--- src/rtl/uart_compute_sequencer_pkg.sv ---
// Shared constants for the UART compute sequencer: command bytes, cu_op codes,
// FSM state codes and the decoded-command record.
package uart_compute_sequencer_pkg;

  localparam logic [7:0] CMD_SUB   = 8'h73;  // 's'
  localparam logic [7:0] CMD_MUL   = 8'h6D;  // 'm'
  localparam logic [7:0] CMD_MULH  = 8'h48;  // 'H'
  localparam logic [7:0] CMD_MULHU = 8'h68;  // 'h'
  localparam logic [7:0] CMD_DIV   = 8'h64;  // 'd'
  localparam logic [7:0] CMD_DIVU  = 8'h44;  // 'D'
  localparam logic [7:0] CMD_REM   = 8'h72;  // 'r'
  localparam logic [7:0] CMD_REMU  = 8'h4D;  // 'M'

  localparam logic [2:0] OP_SUB   = 3'd0;
  localparam logic [2:0] OP_MUL   = 3'd1;
  localparam logic [2:0] OP_MULH  = 3'd2;
  localparam logic [2:0] OP_MULHU = 3'd3;
  localparam logic [2:0] OP_DIV   = 3'd4;
  localparam logic [2:0] OP_DIVU  = 3'd5;
  localparam logic [2:0] OP_REM   = 3'd6;
  localparam logic [2:0] OP_REMU  = 3'd7;

  localparam logic [2:0] RX_WAIT    = 3'd0;
  localparam logic [2:0] RX_RELEASE = 3'd1;
  localparam logic [2:0] DECODE     = 3'd2;
  localparam logic [2:0] WAIT_DONE  = 3'd3;
  localparam logic [2:0] TX_RES     = 3'd4;
  localparam logic [2:0] TX_ERR     = 3'd5;

  localparam logic [7:0] ERR_BYTE = 8'h3F;

  typedef struct packed {
    logic       known;
    logic [2:0] op;
  } cmd_dec_t;

endpackage

--- src/rtl/uart_compute_sequencer_decode.sv ---
// Combinational command-byte decoder: maps a host command byte to a cu_op code
// and flags whether the byte is a recognised command.
module uart_cmd_decode
  import uart_compute_sequencer_pkg::*;
(
  input  logic [7:0] cmd,
  output cmd_dec_t   dec
);

  always_comb begin
    dec.known = 1'b1;
    dec.op    = OP_SUB;
    case (cmd)
      CMD_SUB:   dec.op = OP_SUB;
      CMD_MUL:   dec.op = OP_MUL;
      CMD_MULH:  dec.op = OP_MULH;
      CMD_MULHU: dec.op = OP_MULHU;
      CMD_DIV:   dec.op = OP_DIV;
      CMD_DIVU:  dec.op = OP_DIVU;
      CMD_REM:   dec.op = OP_REM;
      CMD_REMU:  dec.op = OP_REMU;
      default:   dec.known = 1'b0;
    endcase
  end

endmodule

--- src/rtl/uart_compute_sequencer.sv ---
// Sequencer: collects 9-byte command packets from the UART RX handshake, issues one
// compute-unit operation, latches the result and optionally echoes it on UART TX.
module uart_compute_sequencer
  import uart_compute_sequencer_pkg::*;
#(
  parameter int CU_TIMEOUT = 1024,
  parameter bit TX_ENABLE  = 1'b1
) (
  input  logic        CLK,
  input  logic        RESET,
  input  logic [7:0]  UART_RX,
  input  logic        UART_RX_valid,
  output logic        UART_RX_ack,
  output logic [7:0]  UART_TX,
  output logic        UART_TX_valid,
  input  logic        UART_TX_ready,
  output logic        cu_start,
  output logic [2:0]  cu_op,
  output logic [31:0] cu_a,
  output logic [31:0] cu_b,
  input  logic        cu_done,
  input  logic [31:0] cu_result,
  output logic [31:0] ComputeResult,
  output logic        err,
  output logic        busy
);

  localparam int TW = (CU_TIMEOUT > 2) ? $clog2(CU_TIMEOUT) : 1;
  localparam logic [TW-1:0] TIMEOUT_LAST = TW'(CU_TIMEOUT - 1);

  logic [2:0]    state_reg;
  logic [3:0]    count_reg;
  logic [7:0]    cmd_reg;
  logic [63:0]   opnd_reg;
  logic [TW-1:0] timer_reg;
  logic [1:0]    tx_idx_reg;
  logic          ack_reg;
  logic [7:0]    tx_data_reg;
  logic          tx_valid_reg;
  logic          cu_start_reg;
  logic [2:0]    cu_op_reg;
  logic [31:0]   cu_a_reg;
  logic [31:0]   cu_b_reg;
  logic [31:0]   result_reg;
  logic          err_reg;

  cmd_dec_t      dec;
  logic [7:0]    res_bytes [4];
  logic [1:0]    tx_next_idx;

  uart_cmd_decode u_decode (
    .cmd (cmd_reg),
    .dec (dec)
  );

  // Byte 0 is the most significant byte of the latched result.
  for (genvar gi = 0; gi < 4; gi++) begin : g_res_bytes
    assign res_bytes[gi] = result_reg[31-8*gi -: 8];
  end

  assign tx_next_idx = tx_idx_reg + 2'd1;

  always_ff @(posedge CLK or posedge RESET) begin
    if (RESET) begin
      state_reg    <= RX_WAIT;
      count_reg    <= '0;
      cmd_reg      <= '0;
      opnd_reg     <= '0;
      timer_reg    <= '0;
      tx_idx_reg   <= '0;
      ack_reg      <= 1'b0;
      tx_data_reg  <= '0;
      tx_valid_reg <= 1'b0;
      cu_start_reg <= 1'b0;
      cu_op_reg    <= '0;
      cu_a_reg     <= '0;
      cu_b_reg     <= '0;
      result_reg   <= '0;
      err_reg      <= 1'b0;
    end else begin
      cu_start_reg <= 1'b0;
      err_reg      <= 1'b0;
      case (state_reg)
        RX_WAIT: begin
          if (UART_RX_valid) begin
            // Operand bytes shift in MSB first, so op1 ends up in the upper word.
            if (count_reg == 4'd0) cmd_reg <= UART_RX;
            else                   opnd_reg <= {opnd_reg[55:0], UART_RX};
            ack_reg   <= 1'b1;
            state_reg <= RX_RELEASE;
          end
        end
        RX_RELEASE: begin
          if (!UART_RX_valid) begin
            ack_reg <= 1'b0;
            if (count_reg == 4'd8) begin
              count_reg <= '0;
              state_reg <= DECODE;
            end else begin
              count_reg <= count_reg + 4'd1;
              state_reg <= RX_WAIT;
            end
          end
        end
        DECODE: begin
          if (dec.known) begin
            cu_op_reg    <= dec.op;
            cu_a_reg     <= opnd_reg[63:32];
            cu_b_reg     <= opnd_reg[31:0];
            cu_start_reg <= 1'b1;
            timer_reg    <= '0;
            state_reg    <= WAIT_DONE;
          end else begin
            err_reg <= 1'b1;
            if (TX_ENABLE) begin
              tx_data_reg  <= ERR_BYTE;
              tx_valid_reg <= 1'b1;
              state_reg    <= TX_ERR;
            end else begin
              state_reg <= RX_WAIT;
            end
          end
        end
        WAIT_DONE: begin
          // A completion on the final counted cycle still wins over the timeout.
          if (cu_done) begin
            result_reg <= cu_result;
            if (TX_ENABLE) begin
              tx_data_reg  <= cu_result[31:24];
              tx_idx_reg   <= '0;
              tx_valid_reg <= 1'b1;
              state_reg    <= TX_RES;
            end else begin
              state_reg <= RX_WAIT;
            end
          end else if (timer_reg == TIMEOUT_LAST) begin
            err_reg <= 1'b1;
            if (TX_ENABLE) begin
              tx_data_reg  <= ERR_BYTE;
              tx_valid_reg <= 1'b1;
              state_reg    <= TX_ERR;
            end else begin
              state_reg <= RX_WAIT;
            end
          end else begin
            timer_reg <= timer_reg + TW'(1);
          end
        end
        TX_RES: begin
          if (UART_TX_ready) begin
            if (tx_idx_reg == 2'd3) begin
              tx_valid_reg <= 1'b0;
              state_reg    <= RX_WAIT;
            end else begin
              tx_idx_reg  <= tx_next_idx;
              tx_data_reg <= res_bytes[tx_next_idx];
            end
          end
        end
        TX_ERR: begin
          if (UART_TX_ready) begin
            tx_valid_reg <= 1'b0;
            state_reg    <= RX_WAIT;
          end
        end
        default: state_reg <= RX_WAIT;
      endcase
    end
  end

  assign UART_RX_ack   = ack_reg;
  assign UART_TX       = tx_data_reg;
  assign UART_TX_valid = tx_valid_reg;
  assign cu_start      = cu_start_reg;
  assign cu_op         = cu_op_reg;
  assign cu_a          = cu_a_reg;
  assign cu_b          = cu_b_reg;
  assign ComputeResult = result_reg;
  assign err           = err_reg;
  assign busy          = !((state_reg == RX_WAIT) && (count_reg == 4'd0));

endmodule

--- config.mk ---
export PLATFORM = asap7
export DESIGN_NAME = uart_compute_sequencer
export DESIGN_NICKNAME = d
export VERILOG_FILES = /design/src/rtl/uart_compute_sequencer_pkg.sv /design/src/rtl/uart_compute_sequencer_decode.sv /design/src/rtl/uart_compute_sequencer.sv
export SDC_FILE = /design/constraint.sdc
export NUM_CORES = 1
export LEC_CHECK = 0
export BUFFER_PORTS_ARGS = -buffer_cell BUFx4_ASAP7_75t_R
export CAP_MARGIN = 30
export CORE_MARGIN = 1
export CORE_UTILIZATION = 42
export CORNER = BC
export CTS_CLUSTER_DIAMETER = 5
export DETAILED_ROUTE_END_ITERATION = 8
export SETUP_SLACK_MARGIN = 5.0
export SLEW_MARGIN = 20
export SYNTH_ARGS = -nofsm -noshare
export SYNTH_HDL_FRONTEND = slang
export SYNTH_SLANG_ARGS = --single-unit
export TNS_END_PERCENT = 50
--- constraint.sdc ---
# times in ps, capacitances in fF
create_clock -name CLK -period 1390 [get_ports CLK]
set_clock_uncertainty 5 [all_clocks]
set_input_delay 208.5 -clock CLK [delete_from_list [all_inputs] [get_ports CLK]]
set_output_delay 208.5 -clock CLK [all_outputs]
set_load 1 [all_outputs]
==> results by group, run 1 <==
Power and ir drop
  • Part of the total power dissipated in the clock network: 0.319
  • P_int: 0.514 mW
  • Combinational power share: 0.279
  • VDD IR max: 1140 uV
  • Lkg Pwr: 96.6 nW
  • Sw Ratio: 0.333
  • NetSw: 0.257 mW
  • PwrDens: 4400 nW/um2
  • Sequential share of power: 0.402

GRT
  • Vias in the first global route: 8,573
  • Largest net degree at the start of global routing: 129
  • First-pass GRT wire length: 4410 um
  • Overall Global Routing Usage: 0.0824
  • Total congestion overflow: 0

Clock network
  • CTS hold repair buffers: 0
  • CTS root buf: BUFx4
  • H-tree depth: 2
  • Post-CTS setup buffer count: 0
  • Clock Latency Late Sink: 70 ps
  • CTS tree: done
  • Post_cts resized: 0
  • Clk sinks: 202
  • TritonCTS buffer count: 36
  • Clk pin slew, worst setup/hold paths: 10 ps
  • Clock buffer depth: 3

Synth
  • Post-synth top area share: 0.549
  • Largest family of logic cells by synthesized area: compound AO/OA/AOI/OAI gates
  • Post-synth top flop: DFFASRHQNx1
  • Gate Count Post-Synth: 924
  • Post-synthesis cell area: 140 um2
  • YS warnings: 1
  • Yosys cell types: 32
  • Xor/xnor share of the synthesized area: 0.00115
  • Ys async rst share: 1.00
  • Adder-Cell Fraction of Synth Area: 0
  • Sequential area share after synthesis: 0.549
  • Leading area contributor after synthesis: DFFASRHQNx1
  • Seq cells post-synth: 202
  • Complex-gate fraction of the synthesized area: 0.219
  • Synth cell count leaders: DFFASRHQNx1, INVx1, OA21x2
  • Simple-gate area share of the yosys netlist: 0.151
  • Mean Syn Cell Area: 0.151 um2
  • Top post-synthesis cells by area: DFFASRHQNx1, OA21x2, NAND2x1
  • Count leader, synth: DFFASRHQNx1

Floorplan
  • DIE AREA: 409 um2
  • Ports: 157
  • Row cnt: 67
  • Initial Util: 0.424
  • Die W: 20.2 um
  • Core area: 329 um2
  • Die Y: 20.2 um

Routing
  • DR vias/cell: 6.49
  • 1st-pass router iterations: 4
  • Drt total wl: 2810 um
  • Wire per inst: 1.95 um
  • Routed Antenna Nets: 0
  • Vias: 9,325
  • Final routed DRC violation total: 0
  • Starting DRT DRC Count: 235

Min path
  • Worst min path class: reg2reg

STA
  • Hold slack: 33.1 ps
  • RSZ-0062 raised after global routing: false
  • Setup TNS: 0 ps
  • Final hold viol count: 0
  • Slew margin rel.: 0.434
  • Final setup viols: 0
  • Slew Limit Fails: 0
  • Min Tclk post-route: 413 ps
  • Tcrit/Tclk final: 0.297
  • Max frequency: 2.42 GHz
  • Slew of the pin with the lowest slew margin: 181 ps

Finish
  • Area delta synth->final: 25.6%
  • Multi-input gate area: 51.8 um2
  • Sequential cell area: 76.6 um2
  • Nets: 1,324
  • Layout fillers: 1,813
  • Max reg flops: 64
  • ANT cells: 0
  • Share of layout cells above drive strength 1: 0.344

Setup path
  • Arrival time at the worst endpoint: 200 ps
  • Kind of critical path: reg2out
  • Startpoint types: flip-flop
  • Worst-path fanout max: 7
  • Worst EP required: 1177 ps
  • CP Capture Type: primary output

Job
  • Max-cap viol count: 0

Placement
  • Hpwl dp: 1910 um
  • Count of buffers from port buffering: 156
  • Placer congestion estimate: 0.546

Outcome
  • Run status: finished clean
[worst max-delay path, stage by stage (launching register included)]
cell and delay [ps]:
DFFASRHQNx1 61, AND4x1 39, NAND2x1 9, BUFx4 20
[stage by stage]
stage / instance area, um2 / worst slack (ps) / instances / total power [mW] / util
finish: 175 / 977 / 1437 / 0.771 / 0.532
global route: 175 / 968 / 1437 / 0.798 / 0.532
CTS: 175 / 973 / 1435 / 0.774 / 0.531
detailed placement: 165 / 975 / 1373 / 0.528 / 0.503
global placement: 164 / 959 / 1366 / 0.525 / 0.498
floorplan: 148 / 794 / 1125 / 0.478 / -
[cells in the final DEF (no fill, tap or decap), drive strengths merged, types with 25 or more instances in the layout]
cell,n
AND2,61
AO21,52
AOI21,62
BUF,214
DFFASRHQN,202
INV,160
NAND2,100
OA21,121
OAI21,25
OR3,27
TIEHI,202
[kinds of logic after synthesis]
group / after synthesis
AO/OA/AOI/OAI: 288
XOR/XNOR: 1
buffers and inverters: 197
flip-flops: 202
other: 1
AND/OR/NAND/NOR: 235
[path summary, 6_finish.rpt]
kind	from	to	slack, ps	cells after the start
worst min register to register	UART_TX[3]	UART_TX[3]	33	1
worst max-delay path	count_reg[0]	busy	977	3
min in group asynchronous	RESET	ComputeResult[22]	154	2
worst min-delay path	UART_TX[3]	UART_TX[3]	33	1
worst max register to register	cmd_reg[1]	UART_TX[0]	1036	8
max in group asynchronous	RESET	opnd_reg[2]	1097	4
[power groups by stage]
| stage | Clock [mW] | Sequential [mW] | Combinational, mW |
|---|---|---|---|
| 2_1_floorplan | 0 | 0.304 | 0.174 |
| 3_3_place_gp | 0 | 0.319 | 0.206 |
| 3_5_place_dp | 0 | 0.315 | 0.213 |
| 4_1_cts | 0.249 | 0.311 | 0.213 |
| 5_1_grt | 0.258 | 0.315 | 0.226 |
| 6_report | 0.246 | 0.310 | 0.215 |
[area by class of cell]
class | count | area share
inverters | 144 | 0.0366
repair buffers | 169 | 0.106
flip-flops and latches | 202 | 0.437
clock inverters | 17 | 0.00932
clock buffers | 45 | 0.0433
tie cells | 202 | 0.0504
multi-input cells | 524 | 0.295
well taps | 134 | 0.0223
[layer usage]
layer	wire length [um]	track usage
M7	0	0
M6	0	0
M5	130	0.0270
M4	209	0.0232
M3	1340	0.157
M2	1130	0.199
(Power assumes the default switching activity.)
==> run 2, diff against run 1 <==
--- a/config.mk
+++ b/config.mk
@@ -5,6 +5,7 @@
 export SDC_FILE = /design/constraint.sdc
 export NUM_CORES = 1
 export LEC_CHECK = 0
+export ABC_AREA = 1
 export BUFFER_PORTS_ARGS = -buffer_cell BUFx4_ASAP7_75t_R
 export CAP_MARGIN = 30
 export CORE_MARGIN = 1
@@ -12,6 +13,7 @@
 export CORNER = BC
 export CTS_CLUSTER_DIAMETER = 5
 export DETAILED_ROUTE_END_ITERATION = 8
+export PLACE_DENSITY = 0.65
 export SETUP_SLACK_MARGIN = 5.0
 export SLEW_MARGIN = 20
 export SYNTH_ARGS = -nofsm -noshare
==> constraint.sdc (replaced) <==
# times in ps, capacitances in fF
create_clock -name CLK -period 380 [get_ports CLK]
set_clock_uncertainty 5 [all_clocks]
set_input_delay 57 -clock CLK [delete_from_list [all_inputs] [get_ports CLK]]
set_output_delay 57 -clock CLK [all_outputs]
set_load 1 [all_outputs]
==> results by group, run 2 <==
Outcome
  • Run status: finished clean

Routing
  • Wire per inst: 1.83 um
  • Final routed DRC violation total: 0
  • DR vias/cell: 6.34
  • Routed Antenna Nets: 0
  • Starting DRT DRC Count: 283
  • Vias: 9,606
  • Drt total wl: 2780 um
  • 1st-pass router iterations: 4

STA
  • Final setup viols: 0
  • Min Tclk post-route: 304 ps
  • Slew of the pin with the lowest slew margin: 207 ps
  • RSZ-0062 raised after global routing: false
  • Max frequency: 3.28 GHz
  • Slew Limit Fails: 0
  • Tcrit/Tclk final: 0.801
  • Slew margin rel.: 0.352
  • Setup TNS: 0 ps
  • Final hold viol count: 0

Setup path
  • R2r endpoint: cu_a[1]
  • Worst r2r src: cmd_reg[1]
  • CP Capture Type: flip-flop
  • Kind of critical path: reg2reg
  • Depth of the most critical reg-to-reg path: 8
  • R2R setup slack: 76 ps
  • Arrival time at the worst endpoint: 362 ps
  • Worst EP required: 437 ps
  • Startpoint types: flip-flop
  • Worst-path fanout max: 65

Synth
  • Top post-synthesis cells by area: DFFASRHQNx1, NOR2x1, AO21x1
  • Leading area contributor after synthesis: DFFASRHQNx1
  • YS warnings: 1
  • Count leader, synth: DFFASRHQNx1
  • Post-synth top area share: 0.536
  • Post-synthesis cell area: 143 um2
  • Gate Count Post-Synth: 989
  • Yosys cell types: 33
  • Sequential area share after synthesis: 0.536
  • Mean Syn Cell Area: 0.144 um2
  • Ys async rst share: 1.00
  • Seq cells post-synth: 202
  • Post-synth top flop: DFFASRHQNx1
  • Synth cell count leaders: DFFASRHQNx1, INVx1, NOR2x1

Min path
  • Worst min path class: in2reg
  • Worst Min Path Start: cu_result[17]
  • Hold path cells: 3
  • Min-Delay Endpoint: ComputeResult[17]

Finish
  • Final Non-Filler Cells: 1,515
  • Max reg flops: 64
  • Area delta synth->final: 24.9%
  • Nets: 1,400
  • ANT cells: 0
  • Share of layout cells above drive strength 1: 0.235
  • Layout fillers: 1,812
  • Util after Layout: 0.528
  • Commonest cells after routing, fill and taps aside: DFFASRHQNx1, TIEHIx1, BUFx4, INVx1, NOR2x1

Floorplan
  • Die Y: 20.4 um
  • Ports: 157
  • Initial Util: 0.423
  • DIE AREA: 418 um2
  • Row cnt: 68
  • Die W: 20.4 um
  • Core area: 338 um2

Clock network
  • CTS hold repair buffers: 5
  • Post_cts resized: 0
  • Clk sinks: 202
  • Clk pin slew, worst setup/hold paths: 11 ps
  • Clock buffer depth: 3
  • Clock Latency Late Sink: 70 ps
  • Post-CTS setup buffer count: 0
  • H-tree depth: 2
  • CTS root buf: BUFx4
  • CTS tree: done
  • TritonCTS buffer count: 34

GRT
  • GRT busiest layer: M2
  • Total congestion overflow: 0
  • Vias in the first global route: 8,856
  • GRT M3 Usage: 0.156
  • Overall Global Routing Usage: 0.0810
  • Largest net degree at the start of global routing: 73
  • M2 usage: 0.192
  • Global routing M4 resource utilization: 0.0247
  • First-pass GRT wire length: 4380 um

Power and ir drop
  • PwrDens: 16,700 nW/um2
  • Lkg Pwr: 90.6 nW
  • VDD IR max: 3690 uV

Placement
  • Hpwl dp: 1980 um
  • Placer congestion estimate: 0.546
  • Count of buffers from port buffering: 156
  • Placed instance count: 1,446

Job
  • Max-cap viol count: 0
run 2: cell types whose count changed after synthesis, moves of 8 or more:
| cell | delta |
|---|---|
| NOR2x1 | +129 |
| AO21x1 | +83 |
| OA21x2 | -79 |
| AND2x2 | -54 |
| AND3x1 | +52 |
| AOI21x1 | -29 |
| OR3x1 | -27 |
| INVx1 | +21 |
| NAND2x1 | -13 |
| OA211x2 | -12 |
| BUFx3 | -9 |
| NAND2x2 | +8 |
run 2: area by class of cell:
type	count	area, um2	area share
Sequential cell	202	76.6	0.429
Multi-Input combinational cell	569	54.4	0.305
Timing Repair Buffer	177	18.0	0.101
Tie cell	202	8.84	0.0495
Clock buffer	48	7.90	0.0443
Inverter	169	7.65	0.0429
Tap cell	136	3.97	0.0222
Clock inverter	12	1.02	0.00572
run 2: how the worst max path moves through the flow:
stage	startpoint	to	slack [ps]	cells past startpoint
3_5_place_dp	state_reg[2]	UART_TX[5]	105	7
4_1_cts	count_reg[0]	busy	79	5
3_3_place_gp	state_reg[2]	UART_TX[4]	109	7
5_1_grt	count_reg[0]	busy	75	5
2_1_floorplan	RESET	ComputeResult[0]	132	1
6_report	cmd_reg[1]	cu_a[1]	76	8
run 2: per-stage QoR:
stage	power (mW)	hold slack [ps]	worst slack [ps]	cell area, um2
after detailed placement	2.10	33.2	105	169
after global placement	2.10	33.2	109	169
after global routing	3.08	5.16	74.9	178
final	2.98	9.51	75.5	178
after floorplan	1.90	31.9	132	152
after CTS	2.99	0.0999	79.5	178
run 2: metal layers:
layer	vias to the layer above	routed length, um
M4	139	234
M2	5370	1080
M7	-	0
M6	0	0
M1	3642	-
M5	0	149
M3	455	1320
run 2: worst max-delay path, cell delays in order, from the launching register on:
cell and delay [ps]:
DFFASRHQNx1 54, NAND2x1 25, NOR2x2 17, NAND2x1 17, NAND3x1 9, OAI21x1 37, BUFx6f 27, NOR2x1 20
AO21x1 20
run 2: where the power goes:
group,internal (mW),switching [mW],total [mW]
Sequential,0.944,0.204,1.15
Combinational,0.450,0.492,0.942
Clock,0.549,0.341,0.890
run 2: cell families (layout without fill, tap and decap cells):
family | count (synthesis) | after routing | synth area share
buf+inv | 217 | 406 | 0.0832
compound gates | 250 | 250 | 0.175
other cells | 1 | 202 | 0.000306
simple gates | 317 | 317 | 0.203
flops | 202 | 202 | 0.536
xor+xnor | 2 | 2 | 0.00225
==> run 3, diff against run 2 <==
--- a/config.mk
+++ b/config.mk
@@ -5,7 +5,7 @@
 export SDC_FILE = /design/constraint.sdc
 export NUM_CORES = 1
 export LEC_CHECK = 0
-export ABC_AREA = 1
+export ABC_AREA = 0
 export BUFFER_PORTS_ARGS = -buffer_cell BUFx4_ASAP7_75t_R
 export CAP_MARGIN = 30
 export CORE_MARGIN = 1
@@ -13,7 +13,7 @@
 export CORNER = BC
 export CTS_CLUSTER_DIAMETER = 5
 export DETAILED_ROUTE_END_ITERATION = 8
-export PLACE_DENSITY = 0.65
+export PLACE_DENSITY = 0.66
 export SETUP_SLACK_MARGIN = 5.0
 export SLEW_MARGIN = 20
 export SYNTH_ARGS = -nofsm -noshare
==> constraint.sdc (replaced) <==
# times in ps, capacitances in fF
create_clock -name CLK -period 250 [get_ports CLK]
set_clock_uncertainty 5 [all_clocks]
set_input_delay 37.5 -clock CLK [delete_from_list [all_inputs] [get_ports CLK]]
set_output_delay 37.5 -clock CLK [all_outputs]
set_load 1 [all_outputs]
==> results by group, run 3 (synthesis gave the netlist of run 1 again) <==
Setup path
  • Critical path buffers and inverters: 4
  • Worst-path fanout max: 8
  • Top cell family by delay on the critical path: buffers and inverters
  • Arrival time at the worst endpoint: 295 ps
  • CP Capture Type: flip-flop
  • Cells along the critical path: INVx2 -> OR4x1 -> AO21x1 -> AO31x2 -> INVx4 -> BUFx6f -> BUFx3 -> OA21x2
  • CP peak stage delay: 59 ps
  • Worst EP required: 304 ps
  • Kind of critical path: reg2reg
  • Slowest CP cell: DFFASRHQNx1
  • Startpoint types: flip-flop

Floorplan
  • Core area: 329 um2
  • Initial Util: 0.424
  • Die Y: 20.2 um
  • Ports: 157
  • Row cnt: 67
  • Die W: 20.2 um
  • DIE AREA: 409 um2

Clock network
  • CTS tree: done
  • Clk pin slew, worst setup/hold paths: 11 ps
  • TritonCTS buffer count: 31
  • Clock Latency Late Sink: 76 ps
  • CTS root buf: BUFx4
  • Clock buffer depth: 3
  • Clk sinks: 202
  • H-tree depth: 1

STA
  • Slew margin rel.: 0.631
  • Slew Limit Fails: 0
  • Tcrit/Tclk final: 0.968
  • Min Tclk post-route: 242 ps
  • Setup ws final: 8.08 ps
  • Final hold viol count: 0
  • Setup TNS: 0 ps
  • Hold slack: 4.21 ps
  • Slew of the pin with the lowest slew margin: 118 ps
  • RSZ-0062 raised after global routing: false
  • Final setup viols: 0
  • Max frequency: 4.13 GHz

Power and ir drop
  • VDD IR max: 5540 uV
  • Sequential share of power: 0.394
  • Sw Ratio: 0.333
  • NetSw: 1.45 mW
  • Combinational power share: 0.316
  • Part of the total power dissipated in the clock network: 0.290
  • PwrDens: 23,100 nW/um2
  • Lkg Pwr: 106 nW
  • P_int: 2.89 mW

Finish
  • Share of layout cells above drive strength 1: 0.419
  • ANT cells: 0
  • Commonest cells after routing, fill and taps aside: DFFASRHQNx1, TIEHIx1, BUFx4, INVx1, BUFx2
  • Nets: 1,494
  • Layout fillers: 1,713
  • Area delta synth->final: 34.5%
  • Fin area: 188 um2
  • Util after Layout: 0.570
  • Max reg flops: 64

GRT
  • First-pass GRT wire length: 4770 um
  • Vias in the first global route: 9,609
  • Overall Global Routing Usage: 0.0877
  • Largest net degree at the start of global routing: 59
  • Total congestion overflow: 0

Placement
  • Worst slack at placement: 14.3 ps
  • Dpl cell area: 168 um2
  • Hpwl dp: 2070 um
  • Placer congestion estimate: 0.559
  • Count of buffers from port buffering: 156

Routing
  • Vias: 10,100
  • Routed Antenna Nets: 0
  • DR vias/cell: 6.29
  • Drt total wl: 2950 um
  • Wire per inst: 1.84 um
  • Starting DRT DRC Count: 186
  • Final routed DRC violation total: 0
  • M3 WL: 1460 um
  • M4 wire length: 249 um
  • WL M2: 1110 um
  • 1st-pass router iterations: 4

Outcome
  • Run status: finished clean

Job
  • Max-cap viol count: 0

Min path
  • Worst min path class: in2reg
[run 3: area by class of cell]
cell class,count,area [um2],share of cell area
clock inverter,12,1.25,0.00668
tie,202,8.84,0.0471
tap,134,3.91,0.0208
clock buffer,40,6.91,0.0368
sequential,202,76.6,0.408
inverter,144,6.44,0.0344
timing repair buffer,344,31.7,0.169
multi-input combinational,524,52.0,0.277
[run 3: power groups by stage]
stage	Sequential (mW)	Combinational, mW	Clock [mW]
final	1.71	1.37	1.26
after global routing	1.73	1.44	1.32
after CTS	1.72	1.33	1.27
after detailed placement	1.74	1.22	0
after global placement	1.74	1.21	0
after floorplan	1.68	0.966	0
[run 3: timing repair]
| item | in CTS | in global routing |
|---|---|---|
| hold buffers | 127 | 7 |
| setup endpoints to repair | 1 | 34 |
| gates resized for setup | 1 | 2 |
| hold endpoints to repair | 109 | 9 |
| pin swaps | 0 | 2 |
| setup buffers | 1 | 11 |
[run 3: tightest hold or removal path, stage by stage]
cell,delay [ps]
BUFx2,10
BUFx4,17
BUFx2,15
OA21x2,17
[run 3: path summary, 6_finish.rpt]
check	from	to	slack, ps	cells after the start
min	UART_RX[5]	cmd_reg[5]	4	4
max	cmd_reg[0]	cu_b[0]	8	8
max in group asynchronous	RESET	opnd_reg[36]	157	5
max reg2reg	cmd_reg[0]	cu_b[0]	8	8
min reg2reg	UART_TX[4]	UART_TX[4]	34	1
min in group asynchronous	RESET	ComputeResult[17]	5	4
[run 3: per-layer routing]
layer	part of all wire	global-route usage
M2	0.38	0.206
M6	0	0
M5	0.044	0.0241
M7	0	0
M4	0.084	0.0206
M3	0.50	0.179
[run 3: per-stage QoR]
stage	std cells	total power, mW
after detailed placement	1404	2.96
final	1602	4.34
after CTS	1584	4.32
after global routing	1602	4.49
after global placement	1404	2.95
after floorplan	1125	2.65
